This design was run with a modified .lib file in place of the original IHP SG13G2 PDK's. Gate delays, capacitances and power were changed (see the excerpt below), so these are not the results of the original IHP SG13G2. The PDK's .lef, .gds and wire RC files are unchanged.

--- src/rtl/hs4_sync_sink.sv ---
// Clocked sink for the 4-phase rr/ra handshake: synchronises rr, captures rdata, returns ra, presents tokens on valid/ready.
// Optional ring cycle-time measurement is enabled by defining HS4_CYCLE_MEAS_EN.
module hs4_sync_sink #(
  parameter int unsigned DATA_W      = 8,
  parameter int unsigned SYNC_STAGES = 2,
  parameter int unsigned CNT_W       = 16
) (
  input  logic              clk,
  input  logic              rst_n,
  input  logic              rr,
  input  logic [DATA_W-1:0] rdata,
  output logic              ra,
  output logic              out_valid,
  input  logic              out_ready,
  output logic [DATA_W-1:0] out_data,
  output logic [CNT_W-1:0]  tok_cnt,
  output logic [CNT_W-1:0]  cyc_last,
  output logic              cyc_vld
);

  typedef enum logic [1:0] {IDLE, STALL, ACKH} state_t;

  state_t                 state, state_n;
  logic [SYNC_STAGES-1:0] sync;
  logic                   rr_s;
  logic                   slot_free;
  logic                   capture;
  logic                   ra_n;

  assign rr_s      = sync[SYNC_STAGES-1];
  assign slot_free = !out_valid || out_ready;

  always_ff @(posedge clk or negedge rst_n) begin
    if (!rst_n) sync <= '0;
    else        sync <= {sync[SYNC_STAGES-2:0], rr};
  end

  always_comb begin
    state_n = state;
    ra_n    = 1'b0;
    capture = 1'b0;
    case (state)
      IDLE: begin
        if (rr_s) begin
          if (slot_free) begin
            capture = 1'b1;
            ra_n    = 1'b1;
            state_n = ACKH;
          end else begin
            state_n = STALL;
          end
        end
      end
      STALL: begin
        // rr withdrawn before acknowledge: abandon the request without capturing
        if (!rr_s) begin
          state_n = IDLE;
        end else if (slot_free) begin
          capture = 1'b1;
          ra_n    = 1'b1;
          state_n = ACKH;
        end
      end
      ACKH: begin
        if (rr_s) ra_n    = 1'b1;
        else      state_n = IDLE;
      end
      default: state_n = IDLE;
    endcase
  end

  always_ff @(posedge clk or negedge rst_n) begin
    if (!rst_n) begin
      state     <= IDLE;
      ra        <= 1'b0;
      out_valid <= 1'b0;
      out_data  <= '0;
      tok_cnt   <= '0;
    end else begin
      state <= state_n;
      ra    <= ra_n;
      if (capture) begin
        out_valid <= 1'b1;
        out_data  <= rdata;
        tok_cnt   <= tok_cnt + CNT_W'(1);
      end else if (out_valid && out_ready) begin
        out_valid <= 1'b0;
      end
    end
  end

`ifdef HS4_CYCLE_MEAS_EN
  logic             rr_s_q;
  logic             rise;
  logic             armed;
  logic [CNT_W-1:0] cnt;
  logic [CNT_W-1:0] cnt_inc;

  assign rise    = rr_s && !rr_s_q;
  // cnt restarts at 0 on the rise edge, so clocks elapsed at the next rise = cnt + 1
  assign cnt_inc = (cnt == '1) ? cnt : cnt + CNT_W'(1);

  always_ff @(posedge clk or negedge rst_n) begin
    if (!rst_n) begin
      rr_s_q   <= 1'b0;
      armed    <= 1'b0;
      cnt      <= '0;
      cyc_last <= '0;
      cyc_vld  <= 1'b0;
    end else begin
      rr_s_q  <= rr_s;
      cyc_vld <= rise && armed;
      if (rise) begin
        armed <= 1'b1;
        cnt   <= '0;
        if (armed) cyc_last <= cnt_inc;
      end else begin
        cnt <= cnt_inc;
      end
    end
  end
`else
  assign cyc_last = '0;
  assign cyc_vld  = 1'b0;
`endif

endmodule
--- config.mk ---
export PLATFORM = ihp-sg13g2
export DESIGN_NAME = hs4_sync_sink
export DESIGN_NICKNAME = d
export VERILOG_FILES = /design/src/rtl/hs4_sync_sink.sv
export SDC_FILE = /design/constraint.sdc
export NUM_CORES = 1
export LEC_CHECK = 0
export BUFFER_PORTS_ARGS = -buffer_cell sg13g2_buf_2
export CORE_ASPECT_RATIO = 0.75
export CORE_UTILIZATION = 45
export CTS_BUF_LIST = sg13g2_buf_4
export DETAILED_ROUTE_END_ITERATION = 8
export GPL_ROUTABILITY_DRIVEN = 0
export LIB_FILES = /design/modified/sg13g2_stdcell_typ_1p20V_25C.lib
export PLACE_DENSITY = 0.86
export SLEW_MARGIN = 20
export SYNTH_ARGS = -nofsm -noshare
export SYNTH_HDL_FRONTEND = slang
export SYNTH_SLANG_ARGS = --single-unit
--- constraint.sdc ---
create_clock -name clk -period 0.8 [get_ports clk]
set_input_delay 0.16 -clock clk [delete_from_list [all_inputs] [get_ports clk]]
set_output_delay 0.16 -clock clk [all_outputs]
set_load 0.01 [all_outputs]
--- ihp-sg13g2_excerpts/config.mk ---
# Some lines of ihp-sg13g2/config.mk
# The design's config.mk overrides what is set with ?=.
export DONT_USE_CELLS += \
sg13g2_lgcp_1 \
sg13g2_sighold \
sg13g2_slgcp_1 \
sg13g2_dfrbp_2
export IO_PLACER_V ?= Metal2
export IO_PLACER_H ?= Metal3
export MIN_ROUTING_LAYER    ?= Metal2
export MAX_ROUTING_LAYER    ?= Metal5
--- ihp-sg13g2_excerpts/tech.lef ---
# Some lines of ihp-sg13g2/lef/sg13g2_tech.lef
LAYER Metal1
  TYPE ROUTING ;
  DIRECTION HORIZONTAL ;
  PITCH 0.42 ;
  WIDTH 0.16 ;
END Metal1
LAYER Metal2
  TYPE ROUTING ;
  DIRECTION VERTICAL ;
  PITCH 0.48 ;
  WIDTH 0.20 ;
END Metal2
LAYER Metal3
  TYPE ROUTING ;
  DIRECTION HORIZONTAL ;
  PITCH 0.42 ;
  WIDTH 0.20 ;
END Metal3
LAYER Metal4
  TYPE ROUTING ;
  DIRECTION VERTICAL ;
  PITCH 0.48 ;
  WIDTH 0.20 ;
END Metal4
LAYER Metal5
  TYPE ROUTING ;
  DIRECTION HORIZONTAL ;
  PITCH 0.42 ;
  WIDTH 0.20 ;
END Metal5
# Some lines of ihp-sg13g2/lef/sg13g2_stdcell.lef
SITE CoreSite
  CLASS CORE ;
  SIZE 0.48 BY 3.78 ;
END CoreSite
--- ihp-sg13g2_excerpts/setRC.tcl ---
# Some lines of ihp-sg13g2/setRC.tcl
# kohm/um and pF/um, for estimates until the routed wires are extracted.
set_layer_rc -layer Metal2 -resistance 2.53519E-03 -capacitance 1.69121E-04
set_layer_rc -layer Metal3 -resistance 1.54329E-03 -capacitance 1.82832E-04
set_layer_rc -layer Metal4 -resistance 6.31424E-04 -capacitance 1.66454E-04
set_layer_rc -layer Metal5 -resistance 6.84051E-04 -capacitance 8.57431E-05
set_wire_rc -signal -resistance 2.07259E-03 -capacitance 1.73072E-04
set_wire_rc -clock -resistance 2.48603E-03 -capacitance 1.44812E-04
--- ihp-sg13g2_excerpts/modified/cells.lib ---
/* modified .lib (not the original values) */
/* An excerpt, not the whole library; the values are the modified ones that the flow read. Cells:
   for some kinds of gate, the type with the most total area after synthesis (run 1). It also covers
   part of the worst setup path after layout (run 1). Some of that path's arcs have their delay
   table, with only the index points near the path's slews and loads. Of an arc's conditions, only
   those that set its delay on the path are kept. The other tables are samples, cut to their first
   index points. Other cells, attributes and tables are omitted. */
/* /design/modified/sg13g2_stdcell_typ_1p20V_25C.lib (modified) */
library (sg13g2_stdcell_typ_1p20V_25C) {
  delay_model : table_lookup;
  capacitive_load_unit (1,pf);
  leakage_power_unit : "1pW";
  time_unit : "1ns";
  voltage_unit : "1V";
  nom_voltage : 1.2;
  power_lut_template (POWER_7x7ds1) {
    variable_1 : input_transition_time;
    variable_2 : total_output_net_capacitance;
  }
  lu_table_template (TIMING_DELAY_7x7ds1) {
    variable_1 : input_net_transition;
    variable_2 : total_output_net_capacitance;
  }
  power_lut_template (passive_POWER_7x1ds1) {
    variable_1 : input_transition_time;
  }
  cell (sg13g2_and2_1) {
    area : 9.072;
    cell_leakage_power : 151.371;
    pin (X) {
      direction : "output";
      function : "(A*B)";
      timing () {
        related_pin : "A";
        timing_sense : positive_unate;
        timing_type : combinational;
        cell_rise (TIMING_DELAY_7x7ds1) {
          index_1 ("0.0186, 0.0966");
          index_2 ("0.001, 0.0234");
          values ( \
            "0.0656345, 0.133731", \
            "0.0975023, 0.166563" \
          );
        }
      }
    }
    pin (A) {
      direction : "input";
      capacitance : 0.00254256;
      rise_capacitance : 0.00254437;
      fall_capacitance : 0.00254074;
    }
    pin (B) {
      direction : "input";
      capacitance : 0.00253612;
      rise_capacitance : 0.0025895;
      fall_capacitance : 0.00248274;
    }
  }
  cell (sg13g2_buf_1) {
    area : 7.2576;
    cell_leakage_power : 72.8092;
    pin (X) {
      direction : "output";
      function : "A";
    }
    pin (A) {
      direction : "input";
      capacitance : 0.00217285;
      rise_capacitance : 0.00220102;
      fall_capacitance : 0.00214469;
    }
  }
  cell (sg13g2_buf_4) {
    area : 14.5152;
    pin (X) {
      direction : "output";
      function : "A";
      timing () {
        related_pin : "A";
        timing_sense : positive_unate;
        timing_type : combinational;
        cell_rise (TIMING_DELAY_7x7ds1) {
          index_1 ("0.0966, 0.174");
          index_2 ("0.001, 0.0936, 0.156");
          values ( \
            "0.10806, 0.18178, 0.223821", \
            "0.136386, 0.212481, 0.25436" \
          );
        }
      }
    }
    pin (A) {
      direction : "input";
      capacitance : 0.00355406;
      rise_capacitance : 0.00370483;
      fall_capacitance : 0.00340331;
    }
  }
  cell (sg13g2_dfrbpq_1) {
    area : 48.9888;
    cell_leakage_power : 398.202;
    pin (Q) {
      direction : "output";
      function : "IQ";
    }
    pin (CLK) {
      direction : "input";
      capacitance : 0.00293586;
      rise_capacitance : 0.00314751;
      fall_capacitance : 0.00268893;
      internal_power () {
        rise_power (passive_POWER_7x1ds1) {
          index_1 ("0.0186, 0.0966, 0.174");
          values ( \
            "0.0198842, 0.0191889, 0.0192364" \
          );
        }
      }
    }
    pin (D) {
      direction : "input";
      capacitance : 0.0015048;
      rise_capacitance : 0.0014941;
      fall_capacitance : 0.0015155;
    }
    pin (RESET_B) {
      direction : "input";
      capacitance : 0.00539186;
      rise_capacitance : 0.00540239;
      fall_capacitance : 0.00538308;
    }
    ff (IQ,IQN) {
      clear : "RESET_B'";
      clocked_on : "CLK";
      next_state : "D";
    }
  }
  cell (sg13g2_dfrbpq_2) {
    area : 50.8032;
    pin (Q) {
      direction : "output";
      function : "IQ";
      timing () {
        related_pin : "CLK";
        timing_sense : non_unate;
        timing_type : rising_edge;
        cell_rise (TIMING_DELAY_7x7ds1) {
          index_1 ("0.0186, 0.0966");
          index_2 ("0.001, 0.0468");
          values ( \
            "0.112211, 0.160294", \
            "0.137369, 0.185446" \
          );
        }
      }
    }
    pin (CLK) {
      direction : "input";
      capacitance : 0.0029458;
      rise_capacitance : 0.00315781;
      fall_capacitance : 0.00269845;
    }
    pin (D) {
      direction : "input";
      capacitance : 0.00150868;
      rise_capacitance : 0.00149813;
      fall_capacitance : 0.00151923;
    }
    pin (RESET_B) {
      direction : "input";
      capacitance : 0.00543856;
      rise_capacitance : 0.00544954;
      fall_capacitance : 0.00542942;
    }
    ff (IQ,IQN) {
      clear : "RESET_B'";
      clocked_on : "CLK";
      next_state : "D";
    }
  }
  cell (sg13g2_inv_1) {
    area : 5.4432;
    cell_leakage_power : 42.2121;
    pin (Y) {
      direction : "output";
      function : "!(A)";
      timing () {
        related_pin : "A";
        timing_sense : negative_unate;
        timing_type : combinational;
        cell_rise (TIMING_DELAY_7x7ds1) {
          index_1 ("0.0186, 0.0966, 0.174");
          index_2 ("0.001, 0.0234, 0.039");
          values ( \
            "0.0129558, 0.053485, 0.0807263", \
            "0.025095, 0.0802488, 0.108575", \
            "0.0311594, 0.101449, 0.133079" \
          );
        }
      }
    }
    pin (A) {
      direction : "input";
      capacitance : 0.00243733;
      rise_capacitance : 0.00248132;
      fall_capacitance : 0.00239335;
    }
  }
  cell (sg13g2_mux2_1) {
    area : 18.144;
    cell_leakage_power : 199.535;
    pin (X) {
      direction : "output";
      function : "(!S*A0)+(S*A1)";
      timing () {
        related_pin : "A0";
        timing_sense : positive_unate;
        timing_type : combinational;
        cell_rise (TIMING_DELAY_7x7ds1) {
          index_1 ("0.0186, 0.0966");
          index_2 ("0.001, 0.0234, 0.039");
          values ( \
            "0.0855388, 0.162, 0.210062", \
            "0.12399, 0.200812, 0.248977" \
          );
        }
      }
      internal_power () {
        related_pin : "S";
        rise_power (POWER_7x7ds1) {
          index_1 ("0.0186, 0.0966");
          index_2 ("0.001, 0.0234, 0.039");
          values ( \
            "0.0171551, 0.0178744, 0.0179264", \
            "0.0169825, 0.0176653, 0.0177757" \
          );
        }
      }
    }
    pin (A0) {
      direction : "input";
      capacitance : 0.00244688;
      rise_capacitance : 0.00248425;
      fall_capacitance : 0.00240951;
    }
    pin (A1) {
      direction : "input";
      capacitance : 0.00253846;
      rise_capacitance : 0.00257567;
      fall_capacitance : 0.00250124;
    }
    pin (S) {
      direction : "input";
      capacitance : 0.00444427;
      rise_capacitance : 0.004485;
      fall_capacitance : 0.00440355;
    }
  }
  cell (sg13g2_nand4_1) {
    area : 10.8864;
    cell_leakage_power : 62.2688;
    pin (Y) {
      direction : "output";
      function : "!(A*B*C*D)";
      timing () {
        related_pin : "A";
        timing_sense : negative_unate;
        timing_type : combinational;
        cell_fall (TIMING_DELAY_7x7ds1) {
          index_1 ("0.0186, 0.0966, 0.174");
          index_2 ("0.001, 0.0234, 0.039");
          values ( \
            "0.0417138, 0.172433, 0.261862", \
            "0.0607972, 0.196736, 0.286499", \
            "0.0742432, 0.221004, 0.311333" \
          );
        }
      }
      timing () {
        related_pin : "D";
        timing_sense : negative_unate;
        timing_type : combinational;
        cell_fall (TIMING_DELAY_7x7ds1) {
          index_1 ("0.0186, 0.0966");
          index_2 ("0.001, 0.0234");
          values ( \
            "0.0605581, 0.19045", \
            "0.0794196, 0.211689" \
          );
        }
      }
    }
    pin (A) {
      direction : "input";
      capacitance : 0.003072;
      rise_capacitance : 0.00310564;
      fall_capacitance : 0.00303835;
    }
    pin (B) {
      direction : "input";
      capacitance : 0.00322106;
      rise_capacitance : 0.00332447;
      fall_capacitance : 0.00311765;
    }
    pin (C) {
      direction : "input";
      capacitance : 0.0032411;
      rise_capacitance : 0.00335811;
      fall_capacitance : 0.0031241;
    }
    pin (D) {
      direction : "input";
      capacitance : 0.00320929;
      rise_capacitance : 0.00333976;
      fall_capacitance : 0.00307884;
    }
  }
  cell (sg13g2_nor2_1) {
    area : 7.2576;
    cell_leakage_power : 67.168;
    pin (Y) {
      direction : "output";
      function : "!(A+B)";
    }
    pin (A) {
      direction : "input";
      capacitance : 0.00264539;
      rise_capacitance : 0.0026206;
      fall_capacitance : 0.00267019;
    }
    pin (B) {
      direction : "input";
      capacitance : 0.00253958;
      rise_capacitance : 0.00260371;
      fall_capacitance : 0.00247545;
    }
  }
  cell (sg13g2_nor4_2) {
    area : 21.7728;
    pin (Y) {
      direction : "output";
      function : "!(A+B+C+D)";
      timing () {
        related_pin : "C";
        timing_sense : negative_unate;
        timing_type : combinational;
        cell_rise (TIMING_DELAY_7x7ds1) {
          index_1 ("0.0186, 0.0966");
          index_2 ("0.001, 0.0468, 0.078");
          values ( \
            "0.0887449, 0.355511, 0.53442", \
            "0.11171, 0.38085, 0.5603" \
          );
        }
      }
    }
    pin (A) {
      direction : "input";
      capacitance : 0.00501023;
      rise_capacitance : 0.00495234;
      fall_capacitance : 0.0050681;
    }
    pin (B) {
      direction : "input";
      capacitance : 0.00497393;
      rise_capacitance : 0.00495883;
      fall_capacitance : 0.00498902;
    }
    pin (C) {
      direction : "input";
      capacitance : 0.00493469;
      rise_capacitance : 0.00495913;
      fall_capacitance : 0.00491025;
    }
    pin (D) {
      direction : "input";
      capacitance : 0.00481455;
      rise_capacitance : 0.00497525;
      fall_capacitance : 0.00465386;
    }
  }
  cell (sg13g2_o21ai_1) {
    area : 9.072;
    cell_leakage_power : 111.443;
    pin (Y) {
      direction : "output";
      function : "!((A1+A2)*B1)";
      timing () {
        related_pin : "A1";
        timing_sense : negative_unate;
        timing_type : combinational;
        cell_rise (TIMING_DELAY_7x7ds1) {
          index_1 ("0.0186, 0.0966");
          index_2 ("0.001, 0.0234, 0.039");
          values ( \
            "0.0507995, 0.169957, 0.251548", \
            "0.0724647, 0.194584, 0.276391" \
          );
        }
      }
    }
    pin (A1) {
      direction : "input";
      capacitance : 0.00357384;
      rise_capacitance : 0.00367203;
      fall_capacitance : 0.00347566;
    }
    pin (A2) {
      direction : "input";
      capacitance : 0.00354104;
      rise_capacitance : 0.00373919;
      fall_capacitance : 0.00334288;
    }
    pin (B1) {
      direction : "input";
      capacitance : 0.00340221;
      rise_capacitance : 0.0034976;
      fall_capacitance : 0.00330682;
    }
  }
  cell (sg13g2_tielo) {
    area : 7.2576;
    cell_leakage_power : 42.229;
    pin (L_LO) {
      direction : "output";
      function : "0";
    }
  }
  cell (sg13g2_xnor2_1) {
    area : 14.5152;
    cell_leakage_power : 122.703;
    pin (Y) {
      direction : "output";
      function : "!(A^B)";
      timing () {
        related_pin : "B";
        timing_sense : positive_unate;
        timing_type : combinational;
        when : "A";
        cell_fall (TIMING_DELAY_7x7ds1) {
          index_1 ("0.0186, 0.0966, 0.174");
          index_2 ("0.001, 0.0234");
          values ( \
            "0.0467609, 0.106074", \
            "0.0675727, 0.128454", \
            "0.0810862, 0.142719" \
          );
        }
      }
      internal_power () {
        related_pin : "B";
        rise_power (POWER_7x7ds1) {
          index_1 ("0.0186, 0.0966");
          index_2 ("0.001, 0.0234, 0.039");
          values ( \
            "0.00882967, 0.00879298, 0.00859265", \
            "0.00845539, 0.00863038, 0.00858786" \
          );
        }
      }
    }
    pin (A) {
      direction : "input";
      capacitance : 0.00601532;
      rise_capacitance : 0.00605083;
      fall_capacitance : 0.0059798;
    }
    pin (B) {
      direction : "input";
      capacitance : 0.00544449;
      rise_capacitance : 0.00546728;
      fall_capacitance : 0.0054217;
    }
  }
}
The following results are with the modified .lib, not the original.
After elaboration in Yosys (flattened, before gate mapping)
Index checks and enable logic that the tools add are counted.
Widths: inputs -> output; s select.
Word-level totals
  output and inout port bits: 43
  register bits after elaboration: 30
  word-level logic and storage cells: 32
Operators by class
  eq/ne operators: 5
  add/subtract/negate cells: 1
  muxes and demuxes: 13
  reductions and logical operators: 7
Operators by type and width (number)
  $add 16x1->16 const B: 1
  $mux 2: 5
  $mux 1: 6
  $pmux 2 s3: 1
  $ne 2x2->1 const B: 2
  $ne 3x3->1 const B: 1
  $reduce_and 3->1: 1
  $eq 2x1->1 const B: 1
  $eq 2x2->1 const B: 1
  $logic_not 2->1: 1
  $pmux 1 s2: 1
  $reduce_bool 2->1: 1
  $reduce_or 2->1: 1
  $logic_and 1x1->1: 1
  $logic_not 1->1: 1
  $logic_or 1x1->1: 1

Longest topological paths before layout
Gate-level depths: netlist (run 1).
  depth after elaboration: 6
  gate-level depth with buffers: 5
  mapped depth without buffers: 4

Worst setup path after synthesis (run 1)
OpenSTA, ideal clock, no wires.
  path kind: register to register
  start point: register tok_cnt[1]
  end point: register tok_cnt[10]
  path slack: 53 ps
  required time: 721 ps
  cell stages (with the launch flop): 6
  data arrival time: 668 ps
  clock period less this slack: 747 ps
  library setup time: 79 ps
  cells stage by stage: dfrbpq_1 -> nand4_1 -> nor4_2 -> buf_8 -> nand4_1 -> xnor2_1
Between the ends
  cells in the longest elaborated chain, start to end: 1
Ends and longest elaborated chain
  start, declared: RTL line 16  | output logic [CNT_W-1:0] tok_cnt,
  start signal, assigned: RTL line 85  | tok_cnt <= tok_cnt + CNT_W'(1);
  $add 16x1->16: RTL line 85
Every way passes these cells.
A chain may end at the register's enable or synchronous reset.

Worst setup path after layout (run 1)
Same ends and word-level chain as after synthesis.

Use of the excerpt's cells after synthesis (run 1)
Cells by type
  dfrbpq_1: number 30, area of all instances 1469.7 um2
  xnor2_1: number 14, area of all instances 203.2 um2
  mux2_1: number 8, area of all instances 145.2 um2
  buf_1: number 17, area of all instances 123.4 um2
  nand4_1: number 5, area of all instances 54.4 um2
  and2_1: number 3, area of all instances 27.2 um2
  nor2_1: number 3, area of all instances 21.8 um2
  nor4_2: number 1, area of all instances 21.8 um2
  o21ai_1: number 2, area of all instances 18.1 um2
  tielo: number 1, area of all instances 7.3 um2
  inv_1: number 1, area of all instances 5.4 um2
  types not in the excerpt (11): number 21, area of all instances 221.4 um2
  all cells: number 106, area of all instances 2318.8 um2

Worst setup path after layout (run 1), arc by arc
Loads are pin plus wire capacitance. Wire resistance can move a delay away from a plain table lookup.
Launch
  path kind: register to register
  launch clock arrival: 0.2011 ns
Arcs
  dfrbpq_2: pins CLK -> Q, edges rise -> rise, input wire delay 0.0000 ns, slew at the input 0.0347 ns, output load 0.0093 pF, arc delay 0.1261 ns, output arrival 0.3272 ns
  nand4_1: pins D -> Y, edges rise -> fall, input wire delay 0.0001 ns, slew at the input 0.0225 ns, output load 0.0089 pF, arc delay 0.1073 ns, output arrival 0.4346 ns
  nor4_2: pins C -> Y, edges fall -> rise, input wire delay 0.0000 ns, slew at the input 0.0945 ns, output load 0.0105 pF, arc delay 0.1668 ns, output arrival 0.6015 ns
  buf_4: pins A -> X, edges rise -> rise, input wire delay 0.0001 ns, slew at the input 0.1450 ns, output load 0.0384 pF, arc delay 0.1560 ns, output arrival 0.7576 ns
  nand4_1: pins A -> Y, edges rise -> fall, input wire delay 0.0005 ns, slew at the input 0.0549 ns, output load 0.0061 pF, arc delay 0.0809 ns, output arrival 0.8390 ns
  xnor2_1: pins B -> Y, edges fall -> fall, input wire delay 0.0000 ns, slew at the input 0.0764 ns, output load 0.0027 pF, arc delay 0.0667 ns, output arrival 0.9058 ns
At the end point
  data arrival time: 0.9058 ns
  required time: 0.9302 ns
  path slack: 0.0244 ns

The following results are with the modified .lib, not the original.
==> impl_metrics.tcl, run 1 <==
set metrics [dict create \
    power_density_nw_per_um2 2180 \
    final_antenna_net_count 0 \
    clock_latency_ns 0.20 \
    status "finished, final reports clean" \
    synth_area_um2 2320 \
    htree_levels 3 \
    yosysMostFrequentCell "dfrbpq_1" \
    slew_headroom_pct 94.2 \
    pin_count 55 \
    num_rows 16 \
    fp.dieH_um 97.2 \
    worstHoldPathType "in -> reg" \
    final-max-slew-violation-count 0 \
    antenna_found_initial 0 \
    clock_skew_ns 0.00367 \
    grt_first_pass_wirelength_mm 6.55 \
    numCtsBuffers 9 \
    r2r_slack_ns 0.02 \
    cts_hold_buf 0 \
    period_share_pct 96.9 \
    cp_max_fo 8 \
    setup_ws_ns 0.0244 \
    rr_startpoint "tok_cnt[1]" \
    top_layer "Metal4" \
    yosysWarningCount 1 \
    tritoncts "built" \
    num-fill-cells 271 \
    clkTransAtPathRegs_ns 0.04 \
    yosysTopAreaCell "dfrbpq_1" \
    wl_metal2_mm 2.57 \
    yosys-top-cells-count "dfrbpq_1, buf_1, xnor2_1, mux2_1, nand2_1" \
    fin_total_pwr_mw 6.28 \
    whs_ns 0.0296 \
    port_buffers 37 \
    cp_common_cell "nand4_1" \
    ys_seq_area_share_pct 63.4 \
    ir_drop_mv 13.6 \
    cp-end-kind "flop" \
    synth-seq-cells 30 \
    grtUsageTotal_pct 5.51 \
    ys.flop_type "dfrbpq_1" \
    firstDrtPassIters 4 \
    max_stage_delay_ns 0.17 \
    core_area_um2 4990 \
    num_antenna_cells 0 \
    r2r-end "tok_cnt[10]" \
    syn_area_per_cell_um2 21.9 \
    timing.fmax_mhz 1290 \
    yosys-top-cells-area "dfrbpq_1, xnor2_1, mux2_1" \
    slowest_stage "nor4_2" \
    critPathLaunchType "flop" \
    tns_ns 0 \
    drtIter0Drc 32 \
    setup_viol 0 \
    critical_path.cell_chain "nand4_1, nor4_2, buf_4, nand4_1, xnor2_1" \
    drc 0 \
    syn_inst 106 \
    arrival_ns 0.91 \
    min_to "sync[0]" \
    drv_fanout 0 \
    root_buffer "buf_4" \
    dieWidth_um 118 \
    required_ns 0.93 \
    reg2reg_depth 5 \
    min_period_ns 0.776 \
    worstSetupPathType "reg -> reg" \
    dr_wl_metal3_mm 1.64 \
    synth_cell_types 22 \
    grt_pass1_vias 937 \
    routedWlPerCell_um 25.9 \
    dp.cells 151 \
    vias 856 \
    fin_cells 163 \
    area_growth_pct 24.5 \
    routed-wl-metal4_um 10 \
    pre_cts_ws_ns -0.0233 \
    maxCapViolations 0 \
    finalHoldViolCount 0 \
    final_net_count 175 \
    grt_max_degree 9 \
    drt-total-wl_mm 4.22 \
    viasPerCell 5.25 \
    hold_start "rr" \
    p_leak_nw 107 \
    grt_setup_unrepaired "true" \
    holdPathStages 1 \
    nWellTaps 0 \
    worst_slew_pin_slew_ns 0.145 \
    grt.overflow.total 0 \
    cts_buffer_depth 2 \
    hpwl_mm 3.36 \
    dieArea_um2 11500 \
    synth_top_area_share_pct 63.4 \
    clock-sinks 30 \
    drive_gt1_share_pct 36.2 \
    start_util_pct 46.4 \
]
==> through the flow <==
step / area [um2] / util (%)
2_1_floorplan: 2430 / -
3_3_place_gp: 2700 / 54.1
3_5_place_dp: 2700 / 54.1
4_1_cts: 2860 / 57.3
5_1_grt: 2890 / 57.8
6_report: 2890 / 57.8
==> per-layer routing <==
metal	up-vias	global-route usage [%]
Metal2	395	15.4
Metal3	2	7.72
Metal5	-	0
Metal1	459	-
Metal4	0	0
==> how the worst max path moves through the flow <==
stage | startpoint | endpoint | cells past startpoint
after CTS | tok_cnt[3] | tok_cnt[10] | 5
after global placement | out_ready | tok_cnt[10] | 6
after detailed placement | out_ready | tok_cnt[10] | 6
final | tok_cnt[1] | tok_cnt[10] | 5
after global routing | tok_cnt[1] | tok_cnt[10] | 5
after floorplan | tok_cnt[1] | tok_cnt[10] | 5
==> where the power goes <==
part	switching [mW]	internal, mW
clock network	0.369	0.535
registers	0.117	4.42
logic	0.361	0.481
==> layout make-up <==
cell class | count | area [um2] | area share (%)
sequential | 30 | 1470 | 51.0
inverter | 1 | 5.44 | 0.189
clock buffer | 11 | 160 | 5.53
multi-input combinational | 55 | 682 | 23.6
timing repair buffer | 49 | 443 | 15.3
tie | 17 | 123 | 4.27
==> cell usage in the layout, fill, tap and decap left out, drive strengths merged, types with 3 or more instances in the layout <==
| cell | n |
|---|---|
| and2 | 4 |
| nor2 | 3 |
| dfrbpq | 30 |
| nand4 | 5 |
| nand2b | 3 |
| buf | 60 |
| nand3 | 4 |
| xnor2 | 14 |
| nand2 | 6 |
| tielo | 17 |
| mux2 | 8 |
==> timing repair <==
item,CTS,global route
endpoints found under the setup margin,0,17
gates resized for setup,0,5
setup buffers,0,1
hold endpoints to repair,0,0
==> critical path: cells and delay by family (launching register included) <==
| family | cells | cell delay [ns] |
|---|---|---|
| XOR/XNOR | 1 | 0.07 |
| buffers and inverters | 1 | 0.16 |
| AND/OR/NAND/NOR | 3 | 0.36 |
| flip-flops | 1 | 0.13 |
==> registers in the layout, summed over array words and instances (netlist names) <==
name and cells:
sync 2, state 2, out_data 8, ra 1
out_valid 1, tok_cnt 16
==> kinds of logic after synthesis <==
family,count (synthesis),synth area share (%)
buf+inv,20,6.96
compound gates,2,0.782
other cells,1,0.313
simple gates,29,12.3
mux,8,6.26
xor+xnor,16,10.0
flops,30,63.4
(Power assumes the default switching activity.)
==> run 2, diff against run 1 <==
--- a/config.mk
+++ b/config.mk
@@ -8,12 +8,12 @@
 export BUFFER_PORTS_ARGS = -buffer_cell sg13g2_buf_2
 export CORE_ASPECT_RATIO = 0.75
 export CORE_UTILIZATION = 45
-export CTS_BUF_LIST = sg13g2_buf_4
+export CTS_BUF_LIST = sg13g2_buf_16
 export DETAILED_ROUTE_END_ITERATION = 8
 export GPL_ROUTABILITY_DRIVEN = 0
 export LIB_FILES = /design/modified/sg13g2_stdcell_typ_1p20V_25C.lib
 export PLACE_DENSITY = 0.86
-export SLEW_MARGIN = 20
 export SYNTH_ARGS = -nofsm -noshare
 export SYNTH_HDL_FRONTEND = slang
 export SYNTH_SLANG_ARGS = --single-unit
+export TNS_END_PERCENT = 1
The following results are with the modified .lib, not the original.
==> impl_metrics.tcl, run 2 (synthesis gave the netlist of run 1 again) <==
set metrics [dict create \
    cp_max_fo 8 \
    num-fill-cells 238 \
    final_common_cell "buf_2" \
    dieWidth_um 118 \
    p_leak_nw 103 \
    largest_register_ffs 16 \
    maxCapViolations 0 \
    path_buf_inv 1 \
    period_share_pct 101 \
    worstHoldPathType "in -> reg" \
    worstSetupPathType "reg -> reg" \
    max_stage_delay_ns 0.17 \
    grt_first_pass_wirelength_mm 6.83 \
    final_antenna_net_count 0 \
    cts_hold_buf 0 \
    port_buffers 37 \
    violations "setup timing" \
    hpwl_mm 3.36 \
    area_growth_pct 35.9 \
    clkTransAtPathRegs_ns 0.02 \
    start_util_pct 46.4 \
    final_net_count 176 \
    drt-total-wl_mm 4.42 \
    drc 0 \
    routedWlPerCell_um 27.0 \
    final-max-slew-violation-count 0 \
    p_switching_mw 1.04 \
    tritoncts "built" \
    crit_family "simple AND/OR/NAND/NOR gates" \
    p_int_mw 6.66 \
    p_sw_share_pct 13.5 \
    cp-end-kind "flop" \
    mostFrequentLayoutCells "buf_2, dfrbpq_1, tielo, xnor2_1, buf_16" \
    status "finished with violations" \
    worst_slew_pin_slew_ns 0.147 \
    drtIter0Drc 107 \
    p_seq_share_pct 59.1 \
    grtUsageTotal_pct 5.79 \
    critPathLaunchType "flop" \
    clock_latency_ns 0.15 \
    combPwrFrac_pct 11.0 \
    clkPwrFrac_pct 29.9 \
    setup_ws_ns -0.0104 \
    clock-sinks 30 \
    top_regs "tok_cnt (16), out_data (8)" \
    core_area_um2 4990 \
    fp.dieH_um 97.2 \
    grt_setup_unrepaired "true" \
    slowest_stage "nor4_2" \
    arrival_ns 0.88 \
    finalHoldViolCount 0 \
    num_rows 16 \
    pin_count 55 \
    drv_fanout 0 \
    grt.overflow.total 0 \
    setup_viol 1 \
    numCtsBuffers 9 \
    nWellTaps 0 \
    power_density_nw_per_um2 2440 \
    grt_max_degree 9 \
    min_period_ns 0.810 \
    antenna_found_initial 0 \
    largest-register "tok_cnt" \
    cts_buffer_depth 2 \
    required_ns 0.87 \
    grt_pass1_vias 942 \
    drive_gt1_share_pct 34.1 \
    viasPerCell 5.26 \
    firstDrtPassIters 4 \
    dieArea_um2 11500 \
    tns_ns -0.0104 \
    vias 862 \
    num_antenna_cells 0 \
    ir_drop_mv 8.90 \
    htree_levels 3 \
    clock_skew_ns 0.00269 \
    root_buffer "buf_16" \
    slew_headroom_pct 94.1 \
    timing.fmax_mhz 1230 \
    fin_total_pwr_mw 7.69 \
    critical_path.cell_chain "nand4_1, nor4_2, buf_4, nand3_1, xnor2_1" \
]
-- run 2: layer usage --
layer / wire, um / track usage (%) / part of all wire [%]
Metal2: 2700 / 16.5 / 61
Metal3: 1630 / 7.91 / 37
Metal5: 0 / 0 / 0
Metal4: 94 / 0 / 2.1
-- run 2: worst reg2reg max path: stages, from the launching register on --
cell and delay, ns:
dfrbpq_1 0.12, nand4_1 0.12, nor4_2 0.17, buf_4 0.16
nand3_1 0.08, xnor2_1 0.08
-- run 2: what timing repair did --
item	in CTS	in global routing
pin swaps	0	7
gates resized for setup	1	3
endpoints found under the setup margin	1	19
setup buffers	1	1
-- run 2: power by group through the flow --
stage          sequential [mW]  clock (mW)  combinational (mW)
3_3_place_gp              4.54           0               0.811
4_1_cts                   4.53        2.31               0.839
3_5_place_dp              4.55           0               0.837
5_1_grt                   4.57        2.38               0.911
2_1_floorplan             4.63           0               0.373
6_report                  4.54        2.30               0.844
-- run 2: cell type report --
cell class	instances	area, um2	area share, %
clock buffer	9	408	13.0
clock inverter	2	10.9	0.345
inverter	1	5.44	0.173
multi-input combinational	55	682	21.6
sequential	30	1470	46.7
tie	17	123	3.91
timing repair buffer	50	450	14.3
-- run 2: final timing paths --
check / end / start / cells after the start / slack (ns)
min: sync[0] / rr / 1 / 0.09
min in group asynchronous: sync[0] / rst_n / 1 / 0.21
min reg2reg: sync[1] / sync[0] / 0 / 0.13
max: tok_cnt[12] / tok_cnt[0] / 5 / -0.01
max in group asynchronous: tok_cnt[7] / rst_n / 2 / 0.40
max reg2reg: tok_cnt[12] / tok_cnt[0] / 5 / -0.01
-- run 2: per-stage QoR --
stage | cell area (um2) | setup slack, ns | util, % | cells | hold slack [ns]
5_1_grt | 3150 | -0.0586 | 63.1 | 164 | 0.0659
6_report | 3150 | -0.0104 | 63.1 | 164 | 0.0864
3_3_place_gp | 2700 | -0.00823 | 54.1 | 151 | 0.122
3_5_place_dp | 2700 | -0.0233 | 54.1 | 151 | 0.125
2_1_floorplan | 2430 | 0.0530 | - | 122 | 0.122
4_1_cts | 3140 | 0.00288 | 62.8 | 163 | 0.0792
==> run 3, diff against run 2 <==
--- a/config.mk
+++ b/config.mk
@@ -5,14 +5,14 @@
 export SDC_FILE = /design/constraint.sdc
 export NUM_CORES = 1
 export LEC_CHECK = 0
-export BUFFER_PORTS_ARGS = -buffer_cell sg13g2_buf_2
 export CORE_ASPECT_RATIO = 0.75
 export CORE_UTILIZATION = 45
 export CTS_BUF_LIST = sg13g2_buf_16
 export DETAILED_ROUTE_END_ITERATION = 8
+export DONT_BUFFER_PORTS = 1
 export GPL_ROUTABILITY_DRIVEN = 0
 export LIB_FILES = /design/modified/sg13g2_stdcell_typ_1p20V_25C.lib
-export PLACE_DENSITY = 0.86
+export PLACE_DENSITY = 0.74
 export SYNTH_ARGS = -nofsm -noshare
 export SYNTH_HDL_FRONTEND = slang
 export SYNTH_SLANG_ARGS = --single-unit
==> constraint.sdc (replaced) <==
create_clock -name clk -period 0.95 [get_ports clk]
set_input_delay 0.0475 -clock clk [delete_from_list [all_inputs] [get_ports clk]]
set_output_delay 0.0475 -clock clk [all_outputs]
set_load 0.01 [all_outputs]
The following results are with the modified .lib, not the original.
==> impl_metrics.tcl, run 3 (synthesis gave the netlist of run 1 again) <==
set metrics [dict create \
    multi_input_area_um2 680 \
    grtUsageTotal_pct 4.93 \
    p_leak_nw 118 \
    grt_first_pass_wirelength_mm 5.72 \
    final-max-slew-violation-count 0 \
    period_share_pct 90.8 \
    maxCapViolations 0 \
    r2r-end "tok_cnt[10]" \
    largest_register_ffs 16 \
    slowest_stage "nor4_2" \
    viasPerCell 5.73 \
    required_ns 1.02 \
    max_stage_delay_ns 0.18 \
    min_period_ns 0.862 \
    cts_setup_buffers 0 \
    drc 0 \
    clock_skew_ns 0.00170 \
    clkTransAtPathRegs_ns 0.02 \
    rr_startpoint "tok_cnt[3]" \
    numCtsBuffers 9 \
    ir_drop_mv 14.7 \
    cts_buffer_depth 2 \
    r2r_slack_ns 0.09 \
    num_antenna_cells 0 \
    clkPwrFrac_pct 30.7 \
    grt_pass1_vias 773 \
    setup_viol 0 \
    dieWidth_um 118 \
    status "finished with violations" \
    p_switching_mw 0.781 \
    slew_headroom_pct 92.3 \
    path_buf_inv 1 \
    final_common_cell "dfrbpq_1" \
    core_area_um2 4990 \
    num-fill-cells 253 \
    nWellTaps 0 \
    dieArea_um2 11500 \
    worstHoldPathType "in -> async" \
    start_util_pct 46.4 \
    drt-total-wl_mm 3.81 \
    critPathLaunchType "flop" \
    drive_gt1_share_pct 11.5 \
    final-seq-area_um2 1470 \
    worstSetupPathType "reg -> reg" \
    largest-register "tok_cnt" \
    p_int_mw 5.46 \
    pre_cts_ws_ns 0.102 \
    p_sw_share_pct 12.5 \
    critical_path.cell_chain "nand4_1, nor4_2, buf_2, nand4_1, xnor2_1" \
    antenna_found_initial 0 \
    p_seq_share_pct 61.9 \
    arrival_ns 0.93 \
    top_regs "tok_cnt (16), out_data (8)" \
    grt_max_degree 31 \
    cp_max_fo 8 \
    firstDrtPassIters 3 \
    finalHoldViolCount 30 \
    port_buffers 0 \
    reg2reg_depth 5 \
    hpwl_mm 2.98 \
    drv_fanout 0 \
    htree_levels 3 \
    cts_hold_buf 1 \
    final_net_count 134 \
    worst_slew_pin_slew_ns 0.194 \
    tns_ns 0 \
    clock_latency_ns 0.15 \
    tritoncts "built" \
    timing.fmax_mhz 1160 \
    cp-end-kind "flop" \
    pin_count 55 \
    clock-sinks 30 \
    combPwrFrac_pct 7.4 \
    postCtsResizedCells 0 \
    fp.dieH_um 97.2 \
    cp_common_cell "nand4_1" \
    violations "hold timing" \
    num_rows 16 \
    grt.overflow.total 0 \
    area_growth_pct 19.4 \
    routedWlPerCell_um 31.2 \
    vias 699 \
    setup_ws_ns 0.0875 \
    mostFrequentLayoutCells "dfrbpq_1, tielo, xnor2_1, buf_16, mux2_1" \
    drtIter0Drc 15 \
    final_antenna_net_count 0 \
    whs_ns -0.0304 \
    crit_family "simple AND/OR/NAND/NOR gates" \
    root_buffer "buf_16" \
    power_density_nw_per_um2 2250 \
    grt_setup_unrepaired "false" \
]
-- run 3: changes by cell type in the layout (fill, tap and decap cells not counted) --
cell	delta
and4_1	+1
buf_1	-3
dlygate4sd3_1	+1
and4_2	-1
buf_4	-2
dfrbpq_2	-1
dfrbpq_1	+1
buf_2	-38
-- run 3: layout make-up --
cell class,instances,area share [%]
flip-flops and latches,30,53.1
clock inverters,2,0.393
tie cells,17,4.46
multi-input cells,55,24.6
inverters,1,0.197
clock buffers,9,14.7
repair buffers,8,2.56
-- run 3: worst max path at each step --
stage,slack (ns),start,depth (start not counted),to
floorplan,0.20,tok_cnt[1],5,tok_cnt[10]
global route,0.004,tok_cnt[3],5,tok_cnt[10]
detailed placement,0.10,out_valid,4,out_data[4]
global placement,0.12,out_valid,4,out_data[1]
CTS,0.09,out_valid,4,out_data[4]
finish,0.09,tok_cnt[3],5,tok_cnt[10]
-- run 3: metal layers --
metal,wire length (um),up-vias,global-route usage [%]
Metal5,0,-,0
Metal4,12,0,0
Metal3,1610,4,7.04
Metal2,2190,321,13.6
Metal1,-,374,-
-- run 3: power by group through the flow --
| stage | Clock, mW | Combinational, mW | Sequential (mW) |
|---|---|---|---|
| 3_5_place_dp | 0 | 0.465 | 3.88 |
| 6_report | 1.91 | 0.463 | 3.86 |
| 2_1_floorplan | 0 | 0.314 | 3.90 |
| 4_1_cts | 1.93 | 0.469 | 3.87 |
| 5_1_grt | 1.99 | 0.504 | 3.88 |
| 3_3_place_gp | 0 | 0.446 | 3.88 |
-- run 3: metrics by stage --
| stage | area (um2) | utilization, % | instances | power (mW) |
|---|---|---|---|---|
| 2_1_floorplan | 2430 | - | 122 | 4.21 |
| 3_3_place_gp | 2330 | 46.7 | 110 | 4.32 |
| 3_5_place_dp | 2330 | 46.7 | 110 | 4.35 |
| 4_1_cts | 2770 | 55.5 | 122 | 6.27 |
| 5_1_grt | 2770 | 55.5 | 122 | 6.38 |
| 6_report | 2770 | 55.5 | 122 | 6.24 |
